### src/rtl/fpga_cfg_loader.sv
// Configuration loader: takes a byte stream over valid/ready and serialises it
// into the CLB scan chain, then the connection scan chain, driving scan_clk.
module fpga_cfg_loader #(
    parameter int unsigned CLB_BITS  = 1152,
    parameter int unsigned CONN_BITS = 4608
) (
    input  logic       clk,
    input  logic       reset,
    input  logic       cfg_start,
    input  logic       cfg_abort,
    input  logic [7:0] cfg_data,
    input  logic       cfg_valid,
    output logic       cfg_ready,
    output logic       scan_clk,
    output logic       clb_scan_in,
    output logic       clb_scan_en,
    output logic       conn_scan_in,
    output logic       conn_scan_en,
    output logic       core_reset,
    output logic       cfg_busy,
    output logic       cfg_done
);

    localparam int unsigned SEG_MAX   = (CLB_BITS > CONN_BITS) ? CLB_BITS : CONN_BITS;
    localparam int unsigned SEG_W_RAW = $clog2(SEG_MAX + 1);
    // Segment counter must hold at least 8 so the min(8, remaining) compare is exact.
    localparam int unsigned SEG_W     = (SEG_W_RAW < 4) ? 4 : SEG_W_RAW;
    localparam int unsigned CNT_W     = 4;
    localparam int unsigned BYTE_W    = 8;

    typedef enum logic [2:0] {
        S_IDLE,
        S_CLB_WAIT,
        S_CLB_SHIFT,
        S_CONN_WAIT,
        S_CONN_SHIFT,
        S_DONE
    } state_t;

    state_t              r_state;
    state_t              w_state_nxt;
    logic                r_phase;
    logic                w_phase_nxt;
    logic [BYTE_W-1:0]   r_shreg;
    logic [BYTE_W-1:0]   w_shreg_nxt;
    logic [CNT_W-1:0]    r_bitcnt;
    logic [CNT_W-1:0]    w_bitcnt_nxt;
    logic [SEG_W-1:0]    r_seg;
    logic [SEG_W-1:0]    w_seg_nxt;
    logic                w_busy;

    logic r_cfg_ready, r_scan_clk, r_clb_scan_in, r_clb_scan_en;
    logic r_conn_scan_in, r_conn_scan_en, r_core_reset, r_cfg_busy, r_cfg_done;
    logic w_cfg_ready, w_scan_clk, w_clb_scan_in, w_clb_scan_en;
    logic w_conn_scan_in, w_conn_scan_en, w_core_reset, w_cfg_busy, w_cfg_done;

    // State, datapath and registered outputs
    always_ff @(posedge clk or negedge reset) begin
        if (!reset) begin
            r_state        <= S_IDLE;
            r_phase        <= 1'b0;
            r_shreg        <= '0;
            r_bitcnt       <= '0;
            r_seg          <= '0;
            r_cfg_ready    <= 1'b0;
            r_scan_clk     <= 1'b0;
            r_clb_scan_in  <= 1'b0;
            r_clb_scan_en  <= 1'b0;
            r_conn_scan_in <= 1'b0;
            r_conn_scan_en <= 1'b0;
            r_core_reset   <= 1'b1;
            r_cfg_busy     <= 1'b0;
            r_cfg_done     <= 1'b0;
        end else begin
            r_state        <= w_state_nxt;
            r_phase        <= w_phase_nxt;
            r_shreg        <= w_shreg_nxt;
            r_bitcnt       <= w_bitcnt_nxt;
            r_seg          <= w_seg_nxt;
            r_cfg_ready    <= w_cfg_ready;
            r_scan_clk     <= w_scan_clk;
            r_clb_scan_in  <= w_clb_scan_in;
            r_clb_scan_en  <= w_clb_scan_en;
            r_conn_scan_in <= w_conn_scan_in;
            r_conn_scan_en <= w_conn_scan_en;
            r_core_reset   <= w_core_reset;
            r_cfg_busy     <= w_cfg_busy;
            r_cfg_done     <= w_cfg_done;
        end
    end

    // Next state; outputs are a registered function of the next state
    always_comb begin
        w_state_nxt  = r_state;
        w_phase_nxt  = r_phase;
        w_shreg_nxt  = r_shreg;
        w_bitcnt_nxt = r_bitcnt;
        w_seg_nxt    = r_seg;
        w_busy       = (r_state != S_IDLE) && (r_state != S_DONE);

        if (cfg_abort && w_busy) begin
            w_state_nxt = S_IDLE;
            w_phase_nxt = 1'b0;
        end else begin
            case (r_state)
                S_IDLE, S_DONE: begin
                    if (cfg_start) begin
                        w_state_nxt = S_CLB_WAIT;
                        w_seg_nxt   = SEG_W'(CLB_BITS);
                    end
                end
                S_CLB_WAIT, S_CONN_WAIT: begin
                    if (cfg_valid) begin
                        w_shreg_nxt  = cfg_data;
                        w_bitcnt_nxt = (r_seg >= SEG_W'(8)) ? CNT_W'(8) : r_seg[CNT_W-1:0];
                        w_phase_nxt  = 1'b0;
                        w_state_nxt  = (r_state == S_CLB_WAIT) ? S_CLB_SHIFT : S_CONN_SHIFT;
                    end
                end
                S_CLB_SHIFT, S_CONN_SHIFT: begin
                    if (!r_phase) begin
                        w_phase_nxt = 1'b1;
                    end else begin
                        w_phase_nxt  = 1'b0;
                        w_shreg_nxt  = {1'b0, r_shreg[BYTE_W-1:1]};
                        w_bitcnt_nxt = r_bitcnt - CNT_W'(1);
                        w_seg_nxt    = r_seg - SEG_W'(1);
                        if (r_bitcnt == CNT_W'(1)) begin
                            if (r_seg != SEG_W'(1)) begin
                                w_state_nxt = (r_state == S_CLB_SHIFT) ? S_CLB_WAIT : S_CONN_WAIT;
                            end else if (r_state == S_CLB_SHIFT) begin
                                w_state_nxt = S_CONN_WAIT;
                                w_seg_nxt   = SEG_W'(CONN_BITS);
                            end else begin
                                w_state_nxt = S_DONE;
                            end
                        end
                    end
                end
                default: w_state_nxt = S_IDLE;
            endcase
        end

        w_cfg_ready    = (w_state_nxt == S_CLB_WAIT) || (w_state_nxt == S_CONN_WAIT);
        w_scan_clk     = ((w_state_nxt == S_CLB_SHIFT) || (w_state_nxt == S_CONN_SHIFT)) && w_phase_nxt;
        w_clb_scan_en  = (w_state_nxt == S_CLB_WAIT) || (w_state_nxt == S_CLB_SHIFT);
        w_conn_scan_en = (w_state_nxt == S_CONN_WAIT) || (w_state_nxt == S_CONN_SHIFT);
        w_clb_scan_in  = (w_state_nxt == S_CLB_SHIFT) && w_shreg_nxt[0];
        w_conn_scan_in = (w_state_nxt == S_CONN_SHIFT) && w_shreg_nxt[0];
        w_core_reset   = (w_state_nxt != S_DONE);
        w_cfg_busy     = (w_state_nxt != S_IDLE) && (w_state_nxt != S_DONE);
        w_cfg_done     = (w_state_nxt == S_DONE);
    end

    assign cfg_ready    = r_cfg_ready;
    assign scan_clk     = r_scan_clk;
    assign clb_scan_in  = r_clb_scan_in;
    assign clb_scan_en  = r_clb_scan_en;
    assign conn_scan_in = r_conn_scan_in;
    assign conn_scan_en = r_conn_scan_en;
    assign core_reset   = r_core_reset;
    assign cfg_busy     = r_cfg_busy;
    assign cfg_done     = r_cfg_done;

endmodule

### config.mk
export PLATFORM = ihp-sg13g2
export DESIGN_NAME = fpga_cfg_loader
export DESIGN_NICKNAME = d
export VERILOG_FILES = /design/src/rtl/fpga_cfg_loader.sv
export SDC_FILE = /design/constraint.sdc
export NUM_CORES = 1
export LEC_CHECK = 0
export ABC_AREA = 1
export BUFFER_PORTS_ARGS = -buffer_cell sg13g2_buf_1
export CAP_MARGIN = 10
export CORE_UTILIZATION = 30
export CTS_BUF_LIST = sg13g2_buf_4 sg13g2_buf_8 sg13g2_buf_16
export CTS_CLUSTER_DIAMETER = 60
export CTS_CLUSTER_SIZE = 6
export DETAILED_ROUTE_END_ITERATION = 16
export PLACE_DENSITY = 0.58
export SLEW_MARGIN = 15
export SYNTH_ARGS = -nofsm -noshare
export SYNTH_HDL_FRONTEND = slang
export SYNTH_SLANG_ARGS = --single-unit
### constraint.sdc
create_clock -name clk -period 1.6 [get_ports clk]
set_input_delay 0.16 -clock clk [delete_from_list [all_inputs] [get_ports clk]]
set_output_delay 0.16 -clock clk [all_outputs]
set_load 0.1 [all_outputs]
==> run summary, run 1 <==
FLOORPLANNING
----------------------------------------------------------------------------------------
Overall die width .........................................................       144 µm
Die Ht ....................................................................       144 µm
Tap cells .................................................................            0
Full die area .............................................................   0.0206 mm²
Core ar. ..................................................................   0.0114 mm²
Initial Utilization .......................................................        31.0%
IO Pins ...................................................................           22
# rows ....................................................................           28

GRT
----------------------------------------------------------------------------------------
Maximum number of pins on one net before global-route repair ..............            9
Remaining global-route overflow ...........................................            0
First-pass GRT wire length ................................................      9910 µm
Antenna violations before repair ..........................................            0
Vias in the first global route ............................................         1738
Gr usage total ............................................................        4.36%

SYNTHESIS
----------------------------------------------------------------------------------------
Syn. warnings .............................................................            1
Synth top area cells ...................................................... sg13g2_dfrbpq_1 (53%), sg13g2_nand2_1 (6.6%), sg13g2_o21ai_1 (6.4%)
Post-synthesis instance area ..............................................  0.00354 mm²
Proportion of netlist area held by the largest area contributor ...........        52.5%
Sequential element share of the synthesized area ..........................        52.5%
Number of cells produced by synthesis .....................................          235
Total nets after synthesis ................................................          248
Cell type contributing the most total cell area after synthesis ........... sg13g2_dfrbpq_1
Post-synthesis sequential element count ...................................           38
Top_reg_cell synth ........................................................ sg13g2_dfrbpq_1
Post-synthesis area per instance ..........................................     15.1 µm²
Post-synth cell types .....................................................           23
Most frequent cell after synthesis ........................................ sg13g2_dfrbpq_1
Top cells by count, synth ................................................. sg13g2_dfrbpq_1 (38), sg13g2_nand2_1 (32), sg13g2_inv_1 (31)

LAYOUT
----------------------------------------------------------------------------------------
Final core area utilization ...............................................        34.2%
Count of nets after finishing .............................................          290
Fraction of layout instances using a drive strength above 1 ...............        13.7%
Post-synthesis to final-layout area growth ................................        10.3%
Antenna cell count ........................................................            0

PWR
----------------------------------------------------------------------------------------
Clock power frac ..........................................................        11.6%
Power density of the placed cells .........................................   942 mW/mm²
Internal power ............................................................      2390 µW
Proportion of total power due to net switching ............................        35.0%
Max IR drop VDD ...........................................................      6.36 mV
Leakage power total .......................................................     0.481 µW
P_sw ......................................................................      1290 µW
Power share of the combinational group ....................................        36.9%
Sequential Power Share ....................................................        51.5%

PLACEMENT
----------------------------------------------------------------------------------------
Final HPWL from detailed placement ........................................      4590 µm
Port bufs .................................................................           21
Pre-CTS WS ................................................................       188 ps
Weighted congestion reported at the end of routability-driven placement ...        0.493

TIMING
----------------------------------------------------------------------------------------
Total count of hold-check failures in the final report ....................            0
Final worst path period need ..............................................      1430 ps
Measured slew at the worst slew-check pin .................................       434 ps
Number of pins with negative max-slew slack in the final report ...........            0
Pins over their fanout limit ..............................................            0
Count of final setup violators ............................................            0
Worst relative slew slack .................................................        82.7%
Portion of the clock cycle consumed by the worst path in the final layout .        89.2%
Setup repair after global routing missed its margin .......................           no
Clock skew after layout ...................................................      6.53 ps
Setup tns final ...........................................................         0 ps
Worst setup margin ........................................................       172 ps
Fmax ......................................................................      701 MHz

CLOCKING
----------------------------------------------------------------------------------------
Hold_buf cts ..............................................................            0
Number of clock sinks .....................................................           38
Master cell of the clock root buffer ...................................... sg13g2_buf_4
H-tree levels .............................................................            3
Clock insertion delay at the later pin of the skew report .................       230 ps
CTS-repair resized insts ..................................................            0
Worst-path clk slew .......................................................        50 ps
CTS tree ..................................................................        built
Number of buffers created by CTS ..........................................            9
Post-CTS Repair Setup Buffers .............................................            0
Maximum count of clock buffers along a single path ........................            2

JOB
----------------------------------------------------------------------------------------
Number of maximum-capacitance constraint violations .......................            0

DETAILED ROUTING
----------------------------------------------------------------------------------------
Wire length on Metal2 .....................................................      3040 µm
Pre-Repair DR Iteration Count .............................................            4
Remaining antenna violation count after routing ...........................            0
Count of routing violations after the opening detailed-route iteration ....           56
Aggregate routed wire length ..............................................      5950 µm
DRC violations left .......................................................            0
Routed Metal3 length ......................................................      2850 µm
Routed len/inst ...........................................................      21.5 µm
Highest metal layer with signal wires .....................................       Metal4
WL Metal4 .................................................................        57 µm
Vias per Instance .........................................................         5.84
DR vias ...................................................................         1618

WORST SETUP PATH
----------------------------------------------------------------------------------------
Critical Path Fanout Max ..................................................            8
Startpoint Class ..........................................................    flip-flop
Element type at the critical path end .....................................    flip-flop
Data arrival time of the critical path ....................................      1530 ps
Worst Path Class, Setup ...................................................      reg2reg
Critical path data required time ..........................................      1700 ps

MIN PATH
----------------------------------------------------------------------------------------
Worst min-delay path category .............................................       in2reg

OUTCOME
----------------------------------------------------------------------------------------
Outcome ................................................................... finished, final reports clean

==> per-layer routing <==
layer | vias up | GRT usage [%]
Metal4 | 0 | 0
Metal3 | 14 | 7.62
Metal1 | 878 | -
Metal5 | - | 0
Metal2 | 726 | 10.1
==> power groups by stage <==
| stage | clock [µW] | sequential (µW) | combinational [µW] |
|---|---|---|---|
| 2_1_floorplan | 0 | 2080 | 889 |
| 3_3_place_gp | 0 | 1910 | 1360 |
| 3_5_place_dp | 0 | 1910 | 1370 |
| 4_1_cts | 445 | 1900 | 1370 |
| 5_1_grt | 483 | 1930 | 1530 |
| 6_report | 428 | 1900 | 1360 |
==> critical path, cell delays in order (launching register included) <==
cell	delay, ps
sg13g2_dfrbpq_1	260
sg13g2_xor2_1	150
sg13g2_nand2_2	140
sg13g2_buf_1	170
sg13g2_o21ai_1	80
sg13g2_nand2_2	120
sg13g2_nor2_2	150
sg13g2_inv_2	100
sg13g2_o21ai_1	110
==> cells by family (layout without fill, tap and decap cells) <==
logic type | Yosys count | after routing | share of synthesized area [%]
AND/OR/NAND/NOR | 93 | 93 | 22.8
AO/OA/AOI/OAI | 59 | 59 | 15.8
buffers and inverters | 40 | 82 | 6.76
flip-flops | 38 | 38 | 52.5
XOR/XNOR | 5 | 5 | 2.05
==> final timing paths <==
path,startpoint,cells after the start,end,slack (ps)
max,r_state[1],8,r_seg[11],170
min,cfg_data[7],3,r_shreg[7],120
max reg2reg,r_state[1],8,r_seg[11],170
min reg2reg,r_shreg[7],2,r_shreg[7],300
max in group asynchronous,reset,3,cfg_busy,980
min in group asynchronous,reset,1,r_bitcnt[2],250
==> area by class of cell <==
class                           count  area, µm²
Fill cell                         766       7520
Sequential cell                    38       1860
Multi-Input combinational cell    157       1440
Timing Repair Buffer               35        258
Inverter                           36        205
Clock buffer                        9        131
Clock inverter                      2       10.9
==> sequential cells by signal, indices dropped and copies added (netlist names) <==
name	flops
r_seg	13
cfg_ready	1
clb_scan_in	1
core_reset	1
conn_scan_en	1
conn_scan_in	1
r_shreg	8
r_bitcnt	4
cfg_busy	1
r_state	3
clb_scan_en	1
scan_clk	1
r_phase	1
cfg_done	1
==> per-stage QoR <==
stage,hold WS [ps],cell area [µm²],total power [µW],cells
3_3_place_gp,282,3770,3270,266
6_report,123,3910,3680,277
4_1_cts,115,3910,3710,277
5_1_grt,120,3910,3940,277
3_5_place_dp,296,3770,3280,266
2_1_floorplan,257,3540,2970,235
==> placed cells by master, fill, tap and decap left out <==
cell type / count
sg13g2_xor2_1: 1
sg13g2_nor3_2: 1
sg13g2_or2_1: 1
sg13g2_inv_1: 33
sg13g2_nor2_2: 6
sg13g2_a22oi_1: 11
sg13g2_buf_4: 9
sg13g2_nand2_2: 11
sg13g2_nor4_2: 1
sg13g2_a21oi_1: 22
sg13g2_nand2_1: 32
sg13g2_nor2b_2: 2
sg13g2_nand3_1: 9
sg13g2_nor2_1: 21
sg13g2_buf_2: 2
sg13g2_o21ai_1: 25
sg13g2_xnor2_1: 4
sg13g2_dfrbpq_1: 38
sg13g2_a21oi_2: 1
sg13g2_inv_2: 5
sg13g2_buf_1: 33
sg13g2_and3_1: 1
sg13g2_nor3_1: 5
sg13g2_nor2b_1: 3
Note: power is estimated with default switching activity, not from simulation.
==> run 2: changes to the inputs <==
CORE_ASPECT_RATIO = 0.9   (was not set)
==> run 2 against run 1 <==
Compared with the run above: final cell count increased by 0.36%; via count decreased by 1.8%; utilization increased by 0.67 points; global-route usage fell by 0.30 points; clock power down 2%; first-iteration DRC count grew 21%; clock skew is 2.4 ps lower; combinational power about the same; sequential share of layout area is 0.066 points lower; critical endpoint is now r_shreg[5]; highest routed layer unchanged.
==> run summary, run 2 (synthesis gave the netlist of run 1 again) <==
LAYOUT
----------------------------------------------------------------------------------------
Post-synthesis to final-layout area growth ................................        10.4%
Register ranked first by flip-flop count ..................................        r_seg
Fraction of layout instances using a drive strength above 1 ...............        13.3%
Most common cell after layout, fill and taps aside ........................ sg13g2_dfrbpq_1
Count of nets after finishing .............................................          291
Commonest cells after routing, fill and taps aside ........................ sg13g2_dfrbpq_1 (38), sg13g2_buf_1 (35), sg13g2_inv_1 (33)
Number of flip-flops in the largest register ..............................           13
Antenna cell count ........................................................            0
Layout fillers ............................................................          742
Final core area utilization ...............................................        34.9%
Largest regs .............................................................. r_seg x13, r_shreg x8, r_bitcnt x4

FLOORPLANNING
----------------------------------------------------------------------------------------
IO Pins ...................................................................           22
Core ar. ..................................................................   0.0112 mm²
Tap cells .................................................................            0
Full die area .............................................................   0.0207 mm²
# rows ....................................................................           26
Die Ht ....................................................................       138 µm
Initial Utilization .......................................................        31.6%
Overall die width .........................................................       150 µm

CLOCKING
----------------------------------------------------------------------------------------
Worst-path clk slew .......................................................        40 ps
H-tree levels .............................................................            3
Clock insertion delay at the later pin of the skew report .................       220 ps
Number of clock sinks .....................................................           38
Maximum count of clock buffers along a single path ........................            2
Hold_buf cts ..............................................................            0
Master cell of the clock root buffer ...................................... sg13g2_buf_4
Post-CTS Repair Setup Buffers .............................................            0
Number of buffers created by CTS ..........................................            9
CTS-repair resized insts ..................................................            0
CTS tree ..................................................................        built

MIN PATH
----------------------------------------------------------------------------------------
Worst min-delay path category .............................................       in2reg
Source of the worst hold timing path ......................................  cfg_data[7]

TIMING
----------------------------------------------------------------------------------------
Worst setup margin ........................................................       167 ps
Worst relative slew slack .................................................        83.0%
Number of pins with negative max-slew slack in the final report ...........            0
Measured slew at the worst slew-check pin .................................       426 ps
Setup tns final ...........................................................         0 ps
Portion of the clock cycle consumed by the worst path in the final layout .        89.5%
Total count of hold-check failures in the final report ....................            0
Clock skew after layout ...................................................      4.15 ps
Setup repair after global routing missed its margin .......................           no
Final worst path period need ..............................................      1430 ps
Fmax ......................................................................      698 MHz
Pins over their fanout limit ..............................................            0
Count of final setup violators ............................................            0

DETAILED ROUTING
----------------------------------------------------------------------------------------
Count of routing violations after the opening detailed-route iteration ....           68
Remaining antenna violation count after routing ...........................            0
Vias per Instance .........................................................         5.72
Aggregate routed wire length ..............................................      5790 µm
DR vias ...................................................................         1589
Routed len/inst ...........................................................      20.8 µm
Pre-Repair DR Iteration Count .............................................            4
DRC violations left .......................................................            0

PWR
----------------------------------------------------------------------------------------
Leakage power total .......................................................     0.470 µW
Pwr Total .................................................................      3670 µW
Power density of the placed cells .........................................   939 mW/mm²
Max IR drop VDD ...........................................................      8.41 mV

GRT
----------------------------------------------------------------------------------------
Vias in the first global route ............................................         1709
First-pass GRT wire length ................................................      9560 µm
Gr usage total ............................................................        4.06%
Remaining global-route overflow ...........................................            0
Maximum number of pins on one net before global-route repair ..............            9
Antenna violations before repair ..........................................            0

WORST SETUP PATH
----------------------------------------------------------------------------------------
Worst Path Class, Setup ...................................................      reg2reg
Start of the worst register-to-register path ..............................   r_state[1]
Element type at the critical path end .....................................    flip-flop
Worst Setup SP ............................................................   r_state[1]
Startpoint Class ..........................................................    flip-flop
Critical Path Fanout Max ..................................................            7
Data arrival time of the critical path ....................................      1530 ps
Critical path data required time ..........................................      1700 ps

JOB
----------------------------------------------------------------------------------------
Number of maximum-capacitance constraint violations .......................            0

PLACEMENT
----------------------------------------------------------------------------------------
Weighted congestion reported at the end of routability-driven placement ...        0.484
Port bufs .................................................................           21
Final HPWL from detailed placement ........................................      4570 µm
Pre-CTS WS ................................................................       173 ps

OUTCOME
----------------------------------------------------------------------------------------
Outcome ................................................................... finished, final reports clean

==> run 2: cell count changes in the layout (fill, tap and decap cells not counted) <==
cell / before / now
sg13g2_buf_2: 2 / 1
sg13g2_buf_1: 33 / 35
==> run 2: path summary, 6_finish.rpt <==
kind	endpoint	slack, ps	depth (start not counted)
setup / recovery	r_shreg[5]	170	10
hold / removal	r_shreg[7]	110	3
setup reg to reg	r_shreg[5]	170	10
hold reg to reg	r_seg[11]	300	2
max in group asynchronous	core_reset	890	3
min in group asynchronous	r_seg[0]	290	1
==> run 2: where the power goes <==
part / switching (µW) / internal, µW
clock: 208 / 210
sequential: 139 / 1760
combinational: 936 / 416
==> run 2: critical path, cell delays in order (launching register included) <==
cell and delay, ps:
sg13g2_dfrbpq_1 240, sg13g2_xor2_1 130, sg13g2_nand2_2 90, sg13g2_inv_2 80, sg13g2_nand2_1 70, sg13g2_nand2_1 70
sg13g2_a21oi_1 180, sg13g2_buf_1 160, sg13g2_buf_1 160, sg13g2_nor2_1 60, sg13g2_a21oi_1 60
==> run 2: metal layers <==
layer / up-vias / track usage, % / wire [µm]
Metal1: 880 / - / -
Metal2: 698 / 9.32 / 2930
Metal3: 11 / 7.10 / 2790
Metal4: 0 / 0 / 71
Metal5: - / 0 / 0
==> run 2: per-stage QoR <==
stage / instance area, µm² / hold WS [ps] / instances
2_1_floorplan: 3540 / 257 / 235
3_3_place_gp: 3770 / 287 / 267
3_5_place_dp: 3770 / 295 / 267
4_1_cts: 3910 / 92.0 / 278
5_1_grt: 3910 / 87.4 / 278
6_report: 3910 / 108 / 278
==> run 2: final cells by class <==
cell class                 instances  area, µm²  area share [%]
multi-input combinational        157       1440            36.9
inverter                          36        205            5.24
clock buffer                       9        131            3.34
clock inverter                     2       10.9           0.278
sequential                        38       1860            47.6
timing repair buffer              36        263            6.72
==> run 3: changes to the inputs <==
==> constraint.sdc (replaced) <==
create_clock -name clk -period 1.6 [get_ports clk]
set_input_delay 0.32 -clock clk [delete_from_list [all_inputs] [get_ports clk]]
set_output_delay 0.32 -clock clk [all_outputs]
set_load 0.1 [all_outputs]
==> run 3 against run 2 <==
Compared with the run above: utilization is 0.13 points higher; setup slack better by 79 ps; clock power is 2% higher; via count is 1.3% higher; critical path depth is 2 lower; clock skew is 4.3 ps higher; sequential share of layout area is 0.18 points lower; final cell count stayed put; global-route usage hardly changed; count of clock-buffer cells in the layout stayed put; fmax is 5.9% higher; register-to-register slack better by 80 ps.
==> run summary, run 3 (synthesis gave the netlist of run 1 again) <==
TIMING
----------------------------------------------------------------------------------------
Fin Hold WS ...............................................................       260 ps
Number of pins with negative max-slew slack in the final report ...........            0
Setup tns final ...........................................................         0 ps
Pins over their fanout limit ..............................................            0
Setup repair after global routing missed its margin .......................           no
Portion of the clock cycle consumed by the worst path in the final layout .        84.6%
Worst relative slew slack .................................................        82.9%
Clock skew after layout ...................................................      8.42 ps
Total count of hold-check failures in the final report ....................            0
Fmax ......................................................................      739 MHz
Count of final setup violators ............................................            0
Final worst path period need ..............................................      1350 ps
Measured slew at the worst slew-check pin .................................       429 ps

PWR
----------------------------------------------------------------------------------------
Leakage power total .......................................................     0.470 µW
Sequential Power Share ....................................................        51.7%
Max IR drop VDD ...........................................................      9.49 mV
Internal power ............................................................      2390 µW
Power density of the placed cells .........................................   938 mW/mm²
Clock power frac ..........................................................        11.6%
Proportion of total power due to net switching ............................        35.0%
P_sw ......................................................................      1290 µW
Power share of the combinational group ....................................        36.7%

CLOCKING
----------------------------------------------------------------------------------------
Hold_buf cts ..............................................................            0
CTS tree ..................................................................        built
Number of buffers created by CTS ..........................................            9
Number of clock sinks .....................................................           38
Post-CTS Repair Setup Buffers .............................................            0
Worst-path clk slew .......................................................        40 ps
H-tree levels .............................................................            3
Master cell of the clock root buffer ...................................... sg13g2_buf_4
Maximum count of clock buffers along a single path ........................            2
CTS-repair resized insts ..................................................            0
Clock insertion delay at the later pin of the skew report .................       230 ps

MIN PATH
----------------------------------------------------------------------------------------
Hold endpoint .............................................................   r_shreg[7]
Number of stages on the worst hold path ...................................            3
Worst min-delay path category .............................................       in2reg
Source of the worst hold timing path ......................................  cfg_data[7]

FLOORPLANNING
----------------------------------------------------------------------------------------
Core ar. ..................................................................   0.0112 mm²
Initial Utilization .......................................................        31.6%
Overall die width .........................................................       150 µm
IO Pins ...................................................................           22
# rows ....................................................................           26
Full die area .............................................................   0.0207 mm²
Die Ht ....................................................................       138 µm
Tap cells .................................................................            0

WORST SETUP PATH
----------------------------------------------------------------------------------------
Worst Reg2Reg Path Length in Cells ........................................            8
Start of the worst register-to-register path ..............................   r_state[1]
Worst Path Class, Setup ...................................................      reg2reg
Critical Path Fanout Max ..................................................            7
Element type at the critical path end .....................................    flip-flop
Worst reg2reg setup slack .................................................       250 ps
Reg2reg end ............................................................... conn_scan_in
Data arrival time of the critical path ....................................      1450 ps
Critical path data required time ..........................................      1700 ps
Startpoint Class ..........................................................    flip-flop

DETAILED ROUTING
----------------------------------------------------------------------------------------
Pre-Repair DR Iteration Count .............................................            4
Aggregate routed wire length ..............................................      5800 µm
DR vias ...................................................................         1610
DRC violations left .......................................................            0
Wire length on Metal2 .....................................................      2840 µm
Count of routing violations after the opening detailed-route iteration ....           83
Routed Metal3 length ......................................................      2890 µm
WL Metal4 .................................................................        65 µm
Remaining antenna violation count after routing ...........................            0
Vias per Instance .........................................................         5.79
Routed len/inst ...........................................................      20.9 µm

LAYOUT
----------------------------------------------------------------------------------------
Final core area utilization ...............................................        35.0%
Number of flip-flops in the largest register ..............................           13
Count of nets after finishing .............................................          291
Largest regs .............................................................. r_seg x13, r_shreg x8, r_bitcnt x4
Post-synthesis to final-layout area growth ................................        10.9%
Most common cell after layout, fill and taps aside ........................ sg13g2_dfrbpq_1
Register ranked first by flip-flop count ..................................        r_seg
Layout fillers ............................................................          735
Antenna cell count ........................................................            0
Commonest cells after routing, fill and taps aside ........................ sg13g2_dfrbpq_1 (38), sg13g2_inv_1 (33), sg13g2_buf_1 (33)
Fraction of layout instances using a drive strength above 1 ...............        14.0%

GRT
----------------------------------------------------------------------------------------
Vias in the first global route ............................................         1700
Maximum number of pins on one net before global-route repair ..............            9
First-pass GRT wire length ................................................      9500 µm
Gr usage total ............................................................        4.08%
Remaining global-route overflow ...........................................            0
Antenna violations before repair ..........................................            0

OUTCOME
----------------------------------------------------------------------------------------
Outcome ................................................................... finished, final reports clean

JOB
----------------------------------------------------------------------------------------
Number of maximum-capacitance constraint violations .......................            0

PLACEMENT
----------------------------------------------------------------------------------------
Weighted congestion reported at the end of routability-driven placement ...        0.484
Port bufs .................................................................           21
Final HPWL from detailed placement ........................................      4520 µm

## run 3: changes by cell type in the layout (fill, tap and decap cells not counted)
cell,previous run,this run
sg13g2_buf_4,9,11
sg13g2_buf_1,35,33
## run 3: cell type report
type / count / area (µm²) / area share (%)
Sequential cell: 38 / 1860 / 47.4
Multi-Input combinational cell: 157 / 1440 / 36.7
Inverter: 36 / 205 / 5.22
Clock buffer: 9 / 131 / 3.33
Timing Repair Buffer: 36 / 278 / 7.07
Clock inverter: 2 / 10.9 / 0.277
## run 3: worst max-delay path, cell delays in order, from the launching register on
cell and delay [ps]:
sg13g2_dfrbpq_1 260, sg13g2_xor2_1 160, sg13g2_nand2_2 110, sg13g2_buf_1 130, sg13g2_a21oi_1 90, sg13g2_o21ai_1 80
sg13g2_a21oi_1 140, sg13g2_nand3_1 190, sg13g2_nor2b_1 80
## run 3: through the flow
step	total power (µW)	cells	area (µm²)	setup WS (ps)
floorplan	2970	235	3540	409
global placement	3280	267	3790	236
detailed placement	3280	267	3790	222
CTS	3720	278	3930	230
global route	3940	278	3930	87.5
finish	3680	278	3930	247
## run 3: worst max path at each step
stage / start / to / slack, ps / cells past startpoint
floorplan: r_seg[0] / scan_clk / 410 / 13
global placement: r_state[1] / r_seg[8] / 240 / 11
detailed placement: r_bitcnt[0] / conn_scan_in / 220 / 8
CTS: r_seg[0] / conn_scan_in / 230 / 13
global route: r_seg[6] / conn_scan_in / 90 / 8
finish: r_state[1] / conn_scan_in / 250 / 8
## run 3: per-layer routing
layer | share of wire, % | global-route usage, % | up-vias
Metal5 | 0 | 0 | -
Metal4 | 1.1 | 0 | 0
Metal3 | 50 | 7.41 | 6
Metal2 | 49 | 9.02 | 722
Metal1 | - | - | 882
## run 3: power by group through the flow
stage	clock network [µW]	logic, µW	registers [µW]
finish	428	1350	1900
CTS	444	1360	1910
global route	483	1520	1930
global placement	0	1360	1920
detailed placement	0	1360	1920
floorplan	0	889	2080
